File: src/rtl/uart_alu_pkg.sv
// Shared definitions for the UART/ALU sequencing stage.
// Contents: default widths, 3-bit state encodings and the FSM state type,
// and the ALU opcode constants used by the external combinational ALU.
package uart_alu_pkg;

    localparam int NB_BITS_DEF = 8;
    localparam int NB_OP_DEF   = 6;

    localparam logic [2:0] ST_WAIT_A  = 3'd0;
    localparam logic [2:0] ST_WAIT_OP = 3'd1;
    localparam logic [2:0] ST_WAIT_B  = 3'd2;
    localparam logic [2:0] ST_SEND    = 3'd3;
    localparam logic [2:0] ST_WAIT_TX = 3'd4;

    typedef enum logic [2:0] {
        WAIT_A  = ST_WAIT_A,
        WAIT_OP = ST_WAIT_OP,
        WAIT_B  = ST_WAIT_B,
        SEND    = ST_SEND,
        WAIT_TX = ST_WAIT_TX
    } state_t;

    localparam logic [5:0] OP_ADD = 6'b100000;
    localparam logic [5:0] OP_SUB = 6'b100010;
    localparam logic [5:0] OP_AND = 6'b100100;
    localparam logic [5:0] OP_OR  = 6'b100101;
    localparam logic [5:0] OP_XOR = 6'b100110;
    localparam logic [5:0] OP_SRA = 6'b000011;
    localparam logic [5:0] OP_SRL = 6'b000010;
    localparam logic [5:0] OP_NOR = 6'b100111;

endpackage

File: src/rtl/uart_alu_interface_tmo_counter.sv
// Inter-byte timeout counter.
// Ports:
//   i_clk     system clock
//   i_rst     synchronous active-high reset
//   i_clr     clear count to zero (has priority over i_en)
//   i_en      count one cycle
//   o_expire  count has reached TIMEOUT-1 while enabled; never set when TIMEOUT=0
// The count saturates at TIMEOUT-1 instead of wrapping.
module tmo_counter #(
    parameter int NB_TMO  = 20,
    parameter int TIMEOUT = 1000000
) (
    input  logic i_clk,
    input  logic i_rst,
    input  logic i_clr,
    input  logic i_en,
    output logic o_expire
);

    localparam logic [NB_TMO-1:0] TC = (TIMEOUT == 0) ? '0 : NB_TMO'(TIMEOUT - 1);

    logic [NB_TMO-1:0] count_q;
    logic [NB_TMO-1:0] count_d;

    always_comb begin
        count_d = count_q;
        if (i_clr) begin
            count_d = '0;
        end else if (i_en && (count_q != TC)) begin
            count_d = count_q + NB_TMO'(1);
        end
    end

    always_ff @(posedge i_clk) begin
        if (i_rst) begin
            count_q <= '0;
        end else begin
            count_q <= count_d;
        end
    end

    assign o_expire = (TIMEOUT != 0) && i_en && (count_q == TC);

endmodule

File: src/rtl/uart_alu_interface.sv
// Sequencer between UART receiver and transmitter: gathers operand A,
// opcode and operand B, presents them to the external ALU, then hands the
// ALU result to the transmitter with a start/done handshake.
// Ports:
//   i_clk, i_rst          clock, synchronous active-high reset
//   i_rx_data, i_rx_done  received byte and its one-cycle strobe
//   i_alu_result          combinational ALU output
//   i_tx_done             transmitter frame-complete pulse
//   o_alu_a/o_alu_b/o_alu_op  registered ALU operands and opcode
//   o_tx_data, o_tx_start     registered result byte and one-cycle send request
//   o_drop                    one-cycle pulse: byte discarded or command timed out
//
// state   | meaning
// WAIT_A  | idle, next byte is operand A
// WAIT_OP | next byte is the opcode (timeout armed)
// WAIT_B  | next byte is operand B (timeout armed)
// SEND    | one cycle: latch ALU result, request transmit
// WAIT_TX | waiting for transmitter to finish
module uart_alu_interface
    import uart_alu_pkg::*;
#(
    parameter int NB_BITS = NB_BITS_DEF,
    parameter int NB_OP   = NB_OP_DEF,
    parameter int NB_TMO  = 20,
    parameter int TIMEOUT = 1000000
) (
    input  logic               i_clk,
    input  logic               i_rst,
    input  logic [NB_BITS-1:0] i_rx_data,
    input  logic               i_rx_done,
    input  logic [NB_BITS-1:0] i_alu_result,
    input  logic               i_tx_done,
    output logic [NB_BITS-1:0] o_alu_a,
    output logic [NB_BITS-1:0] o_alu_b,
    output logic [NB_OP-1:0]   o_alu_op,
    output logic [NB_BITS-1:0] o_tx_data,
    output logic               o_tx_start,
    output logic               o_drop
);

    state_t             state_q,    state_d;
    logic [NB_BITS-1:0] alu_a_q,    alu_a_d;
    logic [NB_BITS-1:0] alu_b_q,    alu_b_d;
    logic [NB_OP-1:0]   alu_op_q,   alu_op_d;
    logic [NB_BITS-1:0] tx_data_q,  tx_data_d;
    logic               tx_start_q, tx_start_d;
    logic               drop_q,     drop_d;

    logic in_gather;
    logic tmo_clr;
    logic tmo_expire;

    // Counter runs only while waiting for opcode or B. Holding it clear
    // everywhere else gives a zero count on entry to WAIT_OP, and clearing
    // on any received byte restarts it for the next field.
    assign in_gather = (state_q == WAIT_OP) || (state_q == WAIT_B);
    assign tmo_clr   = !in_gather || i_rx_done;

    tmo_counter #(
        .NB_TMO  (NB_TMO),
        .TIMEOUT (TIMEOUT)
    ) u_tmo (
        .i_clk    (i_clk),
        .i_rst    (i_rst),
        .i_clr    (tmo_clr),
        .i_en     (in_gather),
        .o_expire (tmo_expire)
    );

    always_comb begin
        state_d    = state_q;
        alu_a_d    = alu_a_q;
        alu_b_d    = alu_b_q;
        alu_op_d   = alu_op_q;
        tx_data_d  = tx_data_q;
        tx_start_d = 1'b0;
        drop_d     = 1'b0;

        unique case (state_q)
            WAIT_A: begin
                if (i_rx_done) begin
                    alu_a_d = i_rx_data;
                    state_d = WAIT_OP;
                end
            end
            WAIT_OP: begin
                // A byte landing on the expiry cycle wins over the timeout.
                if (i_rx_done) begin
                    alu_op_d = i_rx_data[NB_OP-1:0];
                    state_d  = WAIT_B;
                end else if (tmo_expire) begin
                    drop_d  = 1'b1;
                    state_d = WAIT_A;
                end
            end
            WAIT_B: begin
                if (i_rx_done) begin
                    alu_b_d = i_rx_data;
                    state_d = SEND;
                end else if (tmo_expire) begin
                    drop_d  = 1'b1;
                    state_d = WAIT_A;
                end
            end
            SEND: begin
                tx_data_d  = i_alu_result;
                tx_start_d = 1'b1;
                drop_d     = i_rx_done;
                state_d    = WAIT_TX;
            end
            WAIT_TX: begin
                drop_d = i_rx_done;
                if (i_tx_done) begin
                    state_d = WAIT_A;
                end
            end
            default: begin
                state_d = WAIT_A;
            end
        endcase
    end

    always_ff @(posedge i_clk) begin
        if (i_rst) begin
            state_q    <= WAIT_A;
            alu_a_q    <= '0;
            alu_b_q    <= '0;
            alu_op_q   <= '0;
            tx_data_q  <= '0;
            tx_start_q <= 1'b0;
            drop_q     <= 1'b0;
        end else begin
            state_q    <= state_d;
            alu_a_q    <= alu_a_d;
            alu_b_q    <= alu_b_d;
            alu_op_q   <= alu_op_d;
            tx_data_q  <= tx_data_d;
            tx_start_q <= tx_start_d;
            drop_q     <= drop_d;
        end
    end

    assign o_alu_a    = alu_a_q;
    assign o_alu_b    = alu_b_q;
    assign o_alu_op   = alu_op_q;
    assign o_tx_data  = tx_data_q;
    assign o_tx_start = tx_start_q;
    assign o_drop     = drop_q;

endmodule

File: config.mk
export PLATFORM = ihp-sg13g2
export DESIGN_NAME = uart_alu_interface
export DESIGN_NICKNAME = d
export VERILOG_FILES = /design/src/rtl/uart_alu_pkg.sv /design/src/rtl/uart_alu_interface_tmo_counter.sv /design/src/rtl/uart_alu_interface.sv
export SDC_FILE = /design/constraint.sdc
export NUM_CORES = 1
export LEC_CHECK = 0
export BUFFER_PORTS_ARGS = -buffer_cell sg13g2_buf_1
export CAP_MARGIN = 20
export CORE_MARGIN = 22
export CORE_UTILIZATION = 46
export DETAILED_ROUTE_END_ITERATION = 10
export PLACE_DENSITY = 0.75
export SLEW_MARGIN = 20
export SYNTH_ARGS = -nofsm -noshare
export SYNTH_HDL_FRONTEND = slang
export SYNTH_SLANG_ARGS = --single-unit
export TNS_END_PERCENT = 50
File: constraint.sdc
create_clock -name i_clk -period 3 [get_ports i_clk]
set_input_delay 0.45 -clock i_clk [delete_from_list [all_inputs] [get_ports i_clk]]
set_output_delay 0.45 -clock i_clk [all_outputs]
set_load 0.005 [all_outputs]
* After elaboration in Yosys (flattened, before gate mapping)
Cells that the tools add are included.
W data, S select, Z words.
** Word-level totals
- Flip-flop bits (word level) :: 55
- Bits of input ports :: 20
** Cells by class
- Add/subtract/negate cells :: 1
- Eq/ne operators :: 8
- Multiplexer cells :: 10
- Reductions and logical operators :: 13
** Operators by type and width (count)
- $add A20 B1 Y20 const B :: 1
- $eq A20 B20 Y1 const B :: 1
- $ne A20 B20 Y1 const B :: 1
- $mux W3 :: 5
- $pmux W3 S5 :: 1
- $reduce_and A2 Y1 :: 4
- $eq A3 B2 Y1 const B :: 2
- $reduce_or A2 Y1 :: 3
- $ne A2 B2 Y1 const B :: 2
- $eq A3 B1 Y1 const B :: 1
- $eq A3 B3 Y1 const B :: 1
- $logic_not A3 Y1 :: 1
- $mux W1 :: 3
- $logic_and A1 B1 Y1 :: 2
- $logic_or A1 B1 Y1 :: 2
- $pmux W1 S2 :: 1
- $logic_not A1 Y1 :: 1

* Longest topological paths before layout
Gate-level depths: netlist (run 1).
- Depth in word-level cells :: 6
- Depth in mapped cells :: 7
- Gate-level depth less buffers :: 5

* Hierarchy
Synthesis (run 1) repeated with hierarchy kept, for this count alone.
** Second synthesis, totals
- Cells, all modules :: 299
- Area, all modules :: 5098.4 µm²
** Modules (own cells, without submodules)
- uart_alu_interface :: instances 1, cells an instance 178, area an instance 3126.1 µm², seq. area each 1714.6 µm²
- tmo_counter :: instances 1, cells an instance 121, area an instance 1972.3 µm², seq. area each 979.8 µm²

* Worst setup path before layout (run 1)
Ideal clock, no wire load.
- Path type :: input -> register
- Start point :: input i_rst
- End point :: register u_tmo.count_q[10]
- Library setup time :: 0.122 ns
- Data arrival time :: 1.150 ns
- Path slack :: 1.727 ns
- Stages on the path :: 6
- Path buffers :: 3
- Cell sequence :: buf_1 > or2_1 > or3_1 > buf_1 > buf_1 > nor2_1
** On the way
- Longest elaborated chain between the ends :: 1
** Ends and longest elaborated chain
- start: declaration :: RTL line uart_alu_interface.sv:28 : input logic i_rst,
- $reduce_or A2 Y1 (no line)
- end signal: assignment :: RTL line uart_alu_interface_tmo_counter.sv:38 : count_q <= count_d;
- end: declaration :: RTL line uart_alu_interface_tmo_counter.sv:22 : logic [NB_TMO-1:0] count_q;
Every way passes these cells.
A chain may end at the register's enable or synchronous reset.

* Worst setup path after layout (run 1)
- Start point :: register state_q[0]
- End point :: register u_tmo.count_q[19]
** On the way
- Longest elaborated chain between the ends :: 5
- Elaborated cells between the ends (all ways) :: 7
** Ends and longest elaborated chain
- start: declaration :: RTL line uart_alu_interface.sv:41 : state_t state_q, state_d;
- start signal: assignment :: RTL line uart_alu_interface.sv:133 : state_q <= state_d;
- $eq A3 B1 Y1 / $eq A3 B2 Y1 (equally long branches) :: RTL line uart_alu_interface.sv:56 : assign in_gather = (state_q == WAIT_OP) || (state_q == WAIT_B);
- $logic_or A1 B1 Y1 (*) :: RTL line uart_alu_interface.sv:56
- $logic_not A1 Y1 :: RTL line uart_alu_interface.sv:57 : assign tmo_clr = !in_gather || i_rx_done;
- $logic_or A1 B1 Y1 :: RTL line uart_alu_interface.sv:57
- $reduce_or A2 Y1 (no line)
Mark *: on every way between the ends. The rest lies on a longest branch, timed or not.

==> results of run 1 <==
## metal layers
| metal | track usage | up-vias |
|---|---|---|
| Metal5 | 0 | - |
| Metal4 | 0 | 0 |
| Metal3 | 0.07566 | 23 |
| Metal2 | 0.1529 | 892 |
| Metal1 | - | 1138 |
## final timing paths
check             startpoint                 to  slack (ps)  cells after the start
hold reg to reg   o_alu_a[4]         o_alu_a[4]         300                      2
setup / recovery  state_q[0]  u_tmo.count_q[19]        1500                      6
setup reg to reg  state_q[0]  u_tmo.count_q[19]        1500                      6
hold / removal    o_alu_a[4]         o_alu_a[4]         300                      2
## placed cells by master (no fill, tap or decap), types with 2 or more instances in the layout
cell type	count
buf_1	64
nand2_1	63
dfrbpq_1	55
tiehi	55
a21oi_1	41
nor2_1	20
xor2_1	12
nand2b_1	11
buf_4	9
nand3_1	7
nor3_1	7
nand4_1	6
and3_1	5
inv_1	5
nor2b_1	5
and2_1	5
xnor2_1	2
or2_1	2
or3_1	2
nor4_2	2
or4_1	2
nand3b_1	2
o21ai_1	2
## area by class of cell
cell class	count	area share
timing repair buffer	64	0.08369
multi-input combinational	200	0.3305
sequential	55	0.4855
tie	55	0.07192
inverter	4	0.003923
clock inverter	1	0.0009807
clock buffer	9	0.02354
## report_power, final
part            total, W  internal (W)  switching, W
sequential       0.00102       0.00101    0.00000605
combinational  0.0000664     0.0000229     0.0000435
clock           0.000255      0.000112      0.000143
## per-stage QoR
step                      hold WS [ps]  power [W]  instances    util
after global placement           284.7   0.001095        378  0.5465
after floorplan                  275.3   0.001072        328       -
final                            297.9   0.001338        388  0.5603
after detailed placement         290.6   0.001097        378  0.5465
after CTS                        303.4   0.001350        388  0.5603
after global routing             321.2   0.001380        388  0.5603
## sequential cells by signal (all words and copies together) (netlist names)
name	flops
o_drop	1
o_alu_op	6
o_alu_a	8
o_alu_b	8
o_tx_start	1
u_tmo.count_q	20
o_tx_data	8
state_q	3
## cell families after synthesis
family	count (synthesis)
AO/OA/AOI/OAI	45
XOR/XNOR	14
buffers and inverters	18
flip-flops	55
other	1
AND/OR/NAND/NOR	141
## worst max-delay path, delay by kind of cell (launching register included)
family        cells  cell delay, ps
xor+xnor          2             350
buf+inv           1             220
flops             1             270
simple gates      3             540
==> results.toml, run 1 <==
[status]
run_status = "completed"

[timing]
rsz0062_at_grt = "no"
relSlewSlack = 0.8689
finalHoldViolCount = 0
fin_crit_sh = 0.5011
setup_slack_ps = 1497
worstMarginPinSlew_ps = 328.8
fin_setup_tns_ps = 0
finalSetupViolations = 0
skew_ps = 4.747
clock.fmax_mhz = 665.2
drv_fanout = 0
period_needed_ps = 1503
finalMaxSlewViolations = 0

[drt]
wl_per_cell_um = 21.13
drt_iter0_markers = 125
wl_metal3_um = 3325
top_layer = "Metal4"
dr_wl_metal4_um = 97
wl_metal2_um = 4775
avgViaCountPerCell = 5.291
vias = 2053
wl_um = 8197
drc_errors = 0
drt_first_pass_iters = 4
postRouteAntennaNets = 0

[synthesis]
synth_cells = 274
synth_area_um2 = 4699
synth_common_cells = "nand2_1 (63), dfrbpq_1 (55), a21oi_1 (41)"
yosysMostFrequentCell = "nand2_1"
synthMuxAreaShare = 0
synth_simple_gate_area_frac = 0.2587
synthXorXnorAreaFrac = 0.04324
yosysTopAreaCellShare = 0.5734
synth_compound_area_frac = 0.08841
synth_comb_area_leader = "simple AND/OR/NAND/NOR gates"
syn_avg_cell_area_um2 = 17.15
yosys_warnings = 1
synth_ff_type = "dfrbpq_1"
synth_seq_area_share = 0.5734
synth_area_leaders = "dfrbpq_1 (57%), nand2_1 (9.7%), a21oi_1 (7.9%)"
synth_seq_cells = 55
yosys.area.top_type = "dfrbpq_1"
synth_cell_types = 28

[job]
maxCapViolations = 0

[clock_network]
cts_root_buf = "buf_4"
clockBufferDepth = 2
ctsResizeCount = 0
clk_pin_slew_ps = 50
numCtsBuffers = 9
ctsHtreeMaxLevel = 3
hold_buffers = 0
cts_tree = "built"
worstSkewPairLatency_ps = 230
numClockSinks = 55
cts_setup_buffers = 0

[final_layout]
insertedDiodeCount = 0
area_growth_pct = 18.11
fillers = 559
design_area_um2 = 5550
multi_input_area_um2 = 1834
layout-drive-gt1-share = 0.02835
seq_area_um2 = 2694
final_nets = 409

[worst_setup_path]
cp_slowest_stage_delay_ps = 310
cp-start-kind = "flop"
crit_type = "flop to flop"
crit_path_top_delay_cell = "nor4_2"
cp_max_fo = 8
worstPathArrival_ps = 1610
crit_chain = "xnor2_1 > nor4_2 > buf_1 > nand4_1 > xor2_1 > nor2_1"
crit_path_end_kind = "flop"
worst_ep_required_time_ps = 3100

[global_routing]
grt_use_total = 0.05468
first_global_vias = 2120
grt_max_degree = 9
overflow = 0
antenna_found_initial = 0
grt_pass1_wl_um = 13200

[floorplan]
die_w_um = 145.1
rows = 26
pin_count = 52
fp.dieH_um = 145.1
core-area_um2 = 9907
initial_utilization = 0.4744
taps = 0
die_area_um2 = 21050

[place]
placed_cell_area_um2 = 5414
pre_cts_ws_ps = 1476
portBuffers = 51
gp_congestion = 0.5433
hpwl_um = 6716

[power]
power.density_nw_per_um2 = 241.1
power_leakage_nw = 287.5
ir_drop_mv = 2.020

[min_path]
hp-class = "flop to flop"
(Power assumes the default switching activity.)
==> inputs of run 2 (changes only) <==
--- a/config.mk
+++ b/config.mk
@@ -5,12 +5,13 @@
 export SDC_FILE = /design/constraint.sdc
 export NUM_CORES = 1
 export LEC_CHECK = 0
+export ABC_AREA = 1
 export BUFFER_PORTS_ARGS = -buffer_cell sg13g2_buf_1
 export CAP_MARGIN = 20
 export CORE_MARGIN = 22
 export CORE_UTILIZATION = 46
 export DETAILED_ROUTE_END_ITERATION = 10
-export PLACE_DENSITY = 0.75
+export PLACE_DENSITY = 0.76
 export SLEW_MARGIN = 20
 export SYNTH_ARGS = -nofsm -noshare
 export SYNTH_HDL_FRONTEND = slang
==> constraint.sdc (replaced) <==
create_clock -name i_clk -period 1.5 [get_ports i_clk]
set_input_delay 0.225 -clock i_clk [delete_from_list [all_inputs] [get_ports i_clk]]
set_output_delay 0.225 -clock i_clk [all_outputs]
set_load 0.005 [all_outputs]
==> run 2 against run 1 <==
Compared with the run above: first-iteration DRC count fell by 34%; register-to-register slack got worse by 1300 ps; clock skew rose by 0.75 ps; clock-buffer cell count did not move; area after synthesis fell by 4.2%; sequential power rose by 100%; final cell count rose by 3.9%; die area fell by 3.0%; largest cell class unchanged.
==> results.toml, run 2 <==
[drt]
wl_metal2_um = 4163
dr_wl_metal4_um = 100
wl_metal3_um = 3571
vias = 2008
avgViaCountPerCell = 4.983
wl_per_cell_um = 19.44
drt_iter0_markers = 83
wl_um = 7835
postRouteAntennaNets = 0
drt_first_pass_iters = 4
drc_errors = 0

[global_routing]
antenna_found_initial = 0
grt_util_metal2 = 0.1330
first_global_vias = 2115
grt_max_degree = 9
grt_use_metal4 = 0
use_metal3 = 0.09099
grt_pass1_wl_um = 12290
grt_use_total = 0.05473
overflow = 0
busiest_layer = "Metal2"

[synthesis]
synth_ff_type = "dfrbpq_1"
synth_area_um2 = 4500
yosysMostFrequentCell = "dfrbpq_1"
yosys_warnings = 1
synth_common_cells = "dfrbpq_1 (55), inv_1 (53), a21oi_1 (42)"
synth_cells = 280
yosys.area.top_type = "dfrbpq_1"
synth_seq_area_share = 0.5988
synth_cell_types = 21
synth_area_leaders = "dfrbpq_1 (60%), a21oi_1 (8.5%), inv_1 (6.4%)"
synth_seq_cells = 55
yosysTopAreaCellShare = 0.5988
syn_avg_cell_area_um2 = 16.07

[clock_network]
cts_tree = "built"
worstSkewPairLatency_ps = 230
ctsResizeCount = 0
clockBufferDepth = 2
numClockSinks = 55
cts_root_buf = "buf_4"
clk_pin_slew_ps = 50
hold_buffers = 0
ctsHtreeMaxLevel = 3
numCtsBuffers = 9
cts_setup_buffers = 0

[min_path]
hp-class = "input port to flop"
whs_path_depth = 3

[final_layout]
insertedDiodeCount = 0
area_growth_pct = 21.37
layoutNonFillerInstCount = 403
layout-drive-gt1-share = 0.05955
multi_input_area_um2 = 1430
final_cell_mix = "buf_1 (64), dfrbpq_1 (55), tiehi (55)"
layout_commonest_cell = "buf_1"
largest_reg_flops = 20
fillers = 505
top_register = "u_tmo.count_q"
seq_area_um2 = 2694
final_nets = 424

[floorplan]
taps = 0
initial_utilization = 0.4839
rows = 25
fp.dieH_um = 142.9
die_area_um2 = 20420
die_w_um = 142.9
pin_count = 52
core-area_um2 = 9299

[worst_setup_path]
cp_max_fo = 5
worstPathArrival_ps = 1440
worst_ep_required_time_ps = 1610
crit_path_end_kind = "flop"
r2r_cells = 10
crit_type = "flop to flop"
cp-start-kind = "flop"

[place]
gp_congestion = 0.5049
portBuffers = 51
place_inst = 391
hpwl_um = 6453
pre_cts_ws_ps = 156.3

[timing]
finalMaxSlewViolations = 0
rsz0062_at_grt = "no"
relSlewSlack = 0.9059
fin_crit_sh = 0.8835
worstMarginPinSlew_ps = 236.1
skew_ps = 5.493
finalHoldViolCount = 0
setup_slack_ps = 174.8
clock.fmax_mhz = 754.6
drv_fanout = 0
period_needed_ps = 1325
finalSetupViolations = 0
fin_setup_tns_ps = 0

[status]
run_status = "completed"

[power]
power.density_nw_per_um2 = 507.0
ir_drop_mv = 4.138
power_leakage_nw = 258.4

[job]
maxCapViolations = 0
run 2: critical path, cell delays in order (launching register included):
cell and delay, ps:
dfrbpq_1 240, inv_2 60, nor3_2 110, nor2_2 90, nor3_2 130, nand4_1 140
buf_2 120, nor3_2 110, nand2_1 90, nand2_1 40, nor2b_1 80
run 2: kinds of logic (layout without fill, tap and decap cells):
kind of cell | count (synthesis) | count (layout) | share of synthesized area
AND/OR/NAND/NOR | 86 | 86 | 0.1673
AO/OA/AOI/OAI | 74 | 74 | 0.1504
buffers and inverters | 64 | 133 | 0.08186
flip-flops | 55 | 55 | 0.5988
other | 1 | 55 | 0.001613
run 2: worst paths after layout:
check	to	slack [ps]	start
setup / recovery	u_tmo.count_q[19]	170	state_q[1]
setup reg to reg	u_tmo.count_q[19]	170	state_q[1]
hold reg to reg	o_alu_a[1]	290	o_alu_a[1]
hold / removal	o_tx_data[7]	140	i_alu_result[7]
run 2: power breakdown:
| group | switching [W] | internal [W] | total [W] |
|---|---|---|---|
| logic | 0.000119 | 0.0000604 | 0.000180 |
| registers | 0.0000187 | 0.00205 | 0.00207 |
| clock network | 0.000294 | 0.000223 | 0.000518 |
run 2: per-layer routing:
layer | vias up | part of all wire
Metal4 | 0 | 0.013
Metal5 | - | 0
Metal2 | 851 | 0.53
Metal3 | 13 | 0.46
Metal1 | 1144 | -
run 2: layout make-up:
type                            count  area share
Clock buffer                        9     0.02392
Inverter                           56     0.05681
Tie cell                           55     0.07309
Clock inverter                      1   0.0009967
Multi-Input combinational cell    160      0.2618
Sequential cell                    55      0.4934
Timing Repair Buffer               67     0.09003
run 2: through the flow:
stage            util  hold slack, ps  instance area [um^2]  total power (W)
2_1_floorplan       -           269.9                  4892         0.002201
3_3_place_gp   0.5709           274.2                  5309         0.002273
3_5_place_dp   0.5709           278.5                  5309         0.002280
4_1_cts        0.5856           130.7                  5445         0.002796
5_1_grt        0.5873           117.0                  5461         0.002865
6_report       0.5873           140.8                  5461         0.002769
==> inputs of run 3 (changes only) <==
--- a/config.mk
+++ b/config.mk
@@ -10,6 +10,8 @@
 export CAP_MARGIN = 20
 export CORE_MARGIN = 22
 export CORE_UTILIZATION = 46
+export CTS_BUF_LIST = sg13g2_buf_8
+export CTS_CLUSTER_DIAMETER = 60
 export DETAILED_ROUTE_END_ITERATION = 10
 export PLACE_DENSITY = 0.76
 export SLEW_MARGIN = 20
==> constraint.sdc (replaced) <==
create_clock -name i_clk -period 1.5 [get_ports i_clk]
set_input_delay 0.15 -clock i_clk [delete_from_list [all_inputs] [get_ports i_clk]]
set_output_delay 0.15 -clock i_clk [all_outputs]
set_load 0.005 [all_outputs]
==> run 3 against run 2 <==
Compared with the run above: sequential power is essentially flat; largest power group unchanged; clock-buffer cell count is the same; critical endpoint unchanged; highest routed layer unchanged; critical path depth is the same.
==> results.toml, run 3 (same netlist as run 2, synthesis figures left out) <==
[place]
place_inst = 389
portBuffers = 51
gp_congestion = 0.5081
hpwl_um = 6214

[drt]
postRouteAntennaNets = 0
top_layer = "Metal4"
drt_iter0_markers = 82
wl_metal2_um = 3972
drc_errors = 0
vias = 2005
drt_first_pass_iters = 4
dr_wl_metal4_um = 139
wl_per_cell_um = 18.95
wl_um = 7578
wl_metal3_um = 3467
avgViaCountPerCell = 5.013

[timing]
finalMaxSlewViolations = 0
skew_ps = 1.828
fin_crit_sh = 0.8857
fin_setup_tns_ps = 0
period_needed_ps = 1329
rsz0062_at_grt = "no"
finalSetupViolations = 0
finalHoldViolCount = 0
drv_fanout = 0
relSlewSlack = 0.8295
worstMarginPinSlew_ps = 427.4
clock.fmax_mhz = 752.7

[global_routing]
antenna_found_initial = 0
grt_max_degree = 9
overflow = 0
grt_pass1_wl_um = 12190
grt_use_total = 0.05473
first_global_vias = 2081

[final_layout]
final_cell_mix = "buf_1 (59), dfrbpq_1 (55), tiehi (55)"
layout_commonest_cell = "buf_1"
insertedDiodeCount = 0
top_register = "u_tmo.count_q"
largest_reg_flops = 20
fillers = 521
final_nets = 421
layoutNonFillerInstCount = 400
area_growth_pct = 22.78
layout-drive-gt1-share = 0.06500

[clock_network]
ctsHtreeMaxLevel = 3
ctsResizeCount = 0
worstSkewPairLatency_ps = 170
numCtsBuffers = 9
numClockSinks = 55
clockBufferDepth = 2
cts_setup_buffers = 0
cts_tree = "built"
clk_pin_slew_ps = 30
cts_root_buf = "buf_8"
hold_buffers = 0

[min_path]
whs_endpoint = "o_tx_data[5]"
whs_path_depth = 3
hp-class = "input port to flop"
worstHoldStart = "i_alu_result[5]"

[worst_setup_path]
cp_num_buf_inv = 2
crit_path_top_delay_cell = "dfrbpq_1"
cp-start-kind = "flop"
cp_max_fo = 5
r2r_end = "u_tmo.count_q[19]"
crit_path_end_kind = "flop"
worst_ep_required_time_ps = 1560
critical_path.top_delay_family = "simple AND/OR/NAND/NOR gates"
rrSetupSlack_ps = 170
cp_slowest_stage_delay_ps = 230
crit_chain = "inv_2 > nor3_2 > nor2_2 > nor3_2 > nand4_1 > buf_2 > nor3_2 > nand2_1 > nand2_1 > nor2b_1"
worstPathArrival_ps = 1380
crit_top_cell = "nor3_2"
crit_type = "flop to flop"
timing.rr.start = "state_q[1]"
r2r_cells = 10

[floorplan]
core-area_um2 = 9299
taps = 0
pin_count = 52
rows = 25
die_area_um2 = 20420
die_w_um = 142.9
initial_utilization = 0.4839
fp.dieH_um = 142.9

[power]
power.density_nw_per_um2 = 549.9
power_leakage_nw = 253.5
ir_drop_mv = 6.693

[status]
run_status = "completed"

[job]
maxCapViolations = 0
[run 3: final cells by class]
type                       count  area, um^2  share of cell area
sequential                    55        2694              0.4877
multi-input combinational    160        1430              0.2588
tie                           55       399.2             0.07225
timing repair buffer          64       473.6             0.08571
inverter                      56       310.3             0.05616
clock inverter                 1       5.443           0.0009852
clock buffer                   9       212.3             0.03842
[run 3: worst max-delay path by stage]
stage,start,end,slack [ps],cells past startpoint
after floorplan,state_q[1],u_tmo.count_q[16],330,10
after global placement,state_q[1],u_tmo.count_q[15],230,11
after global routing,state_q[1],u_tmo.count_q[19],40,10
after CTS,state_q[1],u_tmo.count_q[16],140,10
final,state_q[1],u_tmo.count_q[19],170,10
after detailed placement,state_q[1],u_tmo.count_q[16],150,10
[run 3: routing by layer]
layer,up-vias,global-route usage
Metal4,0,0
Metal1,1134,-
Metal3,31,0.08677
Metal5,-,0
Metal2,840,0.1386
[run 3: tightest hold or removal path, stage by stage]
cell and delay [ps]:
buf_1 50, inv_1 30, a21oi_1 50
[run 3: per-stage QoR]
step	cell area (um^2)	total power (W)	setup slack (ps)	hold WS, ps	util
2_1_floorplan	4892	0.002201	332.6	202.7	-
3_3_place_gp	5298	0.002272	229.6	273.2	0.5698
3_5_place_dp	5298	0.002280	152.3	277.6	0.5698
4_1_cts	5516	0.003062	139.0	125.7	0.5932
5_1_grt	5525	0.003146	36.07	121.9	0.5941
6_report	5525	0.003038	171.5	133.6	0.5941
[run 3: power breakdown]
group	internal [W]	total, W	switching (W)
sequential	0.00206	0.00208	0.0000193
combinational	0.0000601	0.000178	0.000118
clock	0.000444	0.000779	0.000335
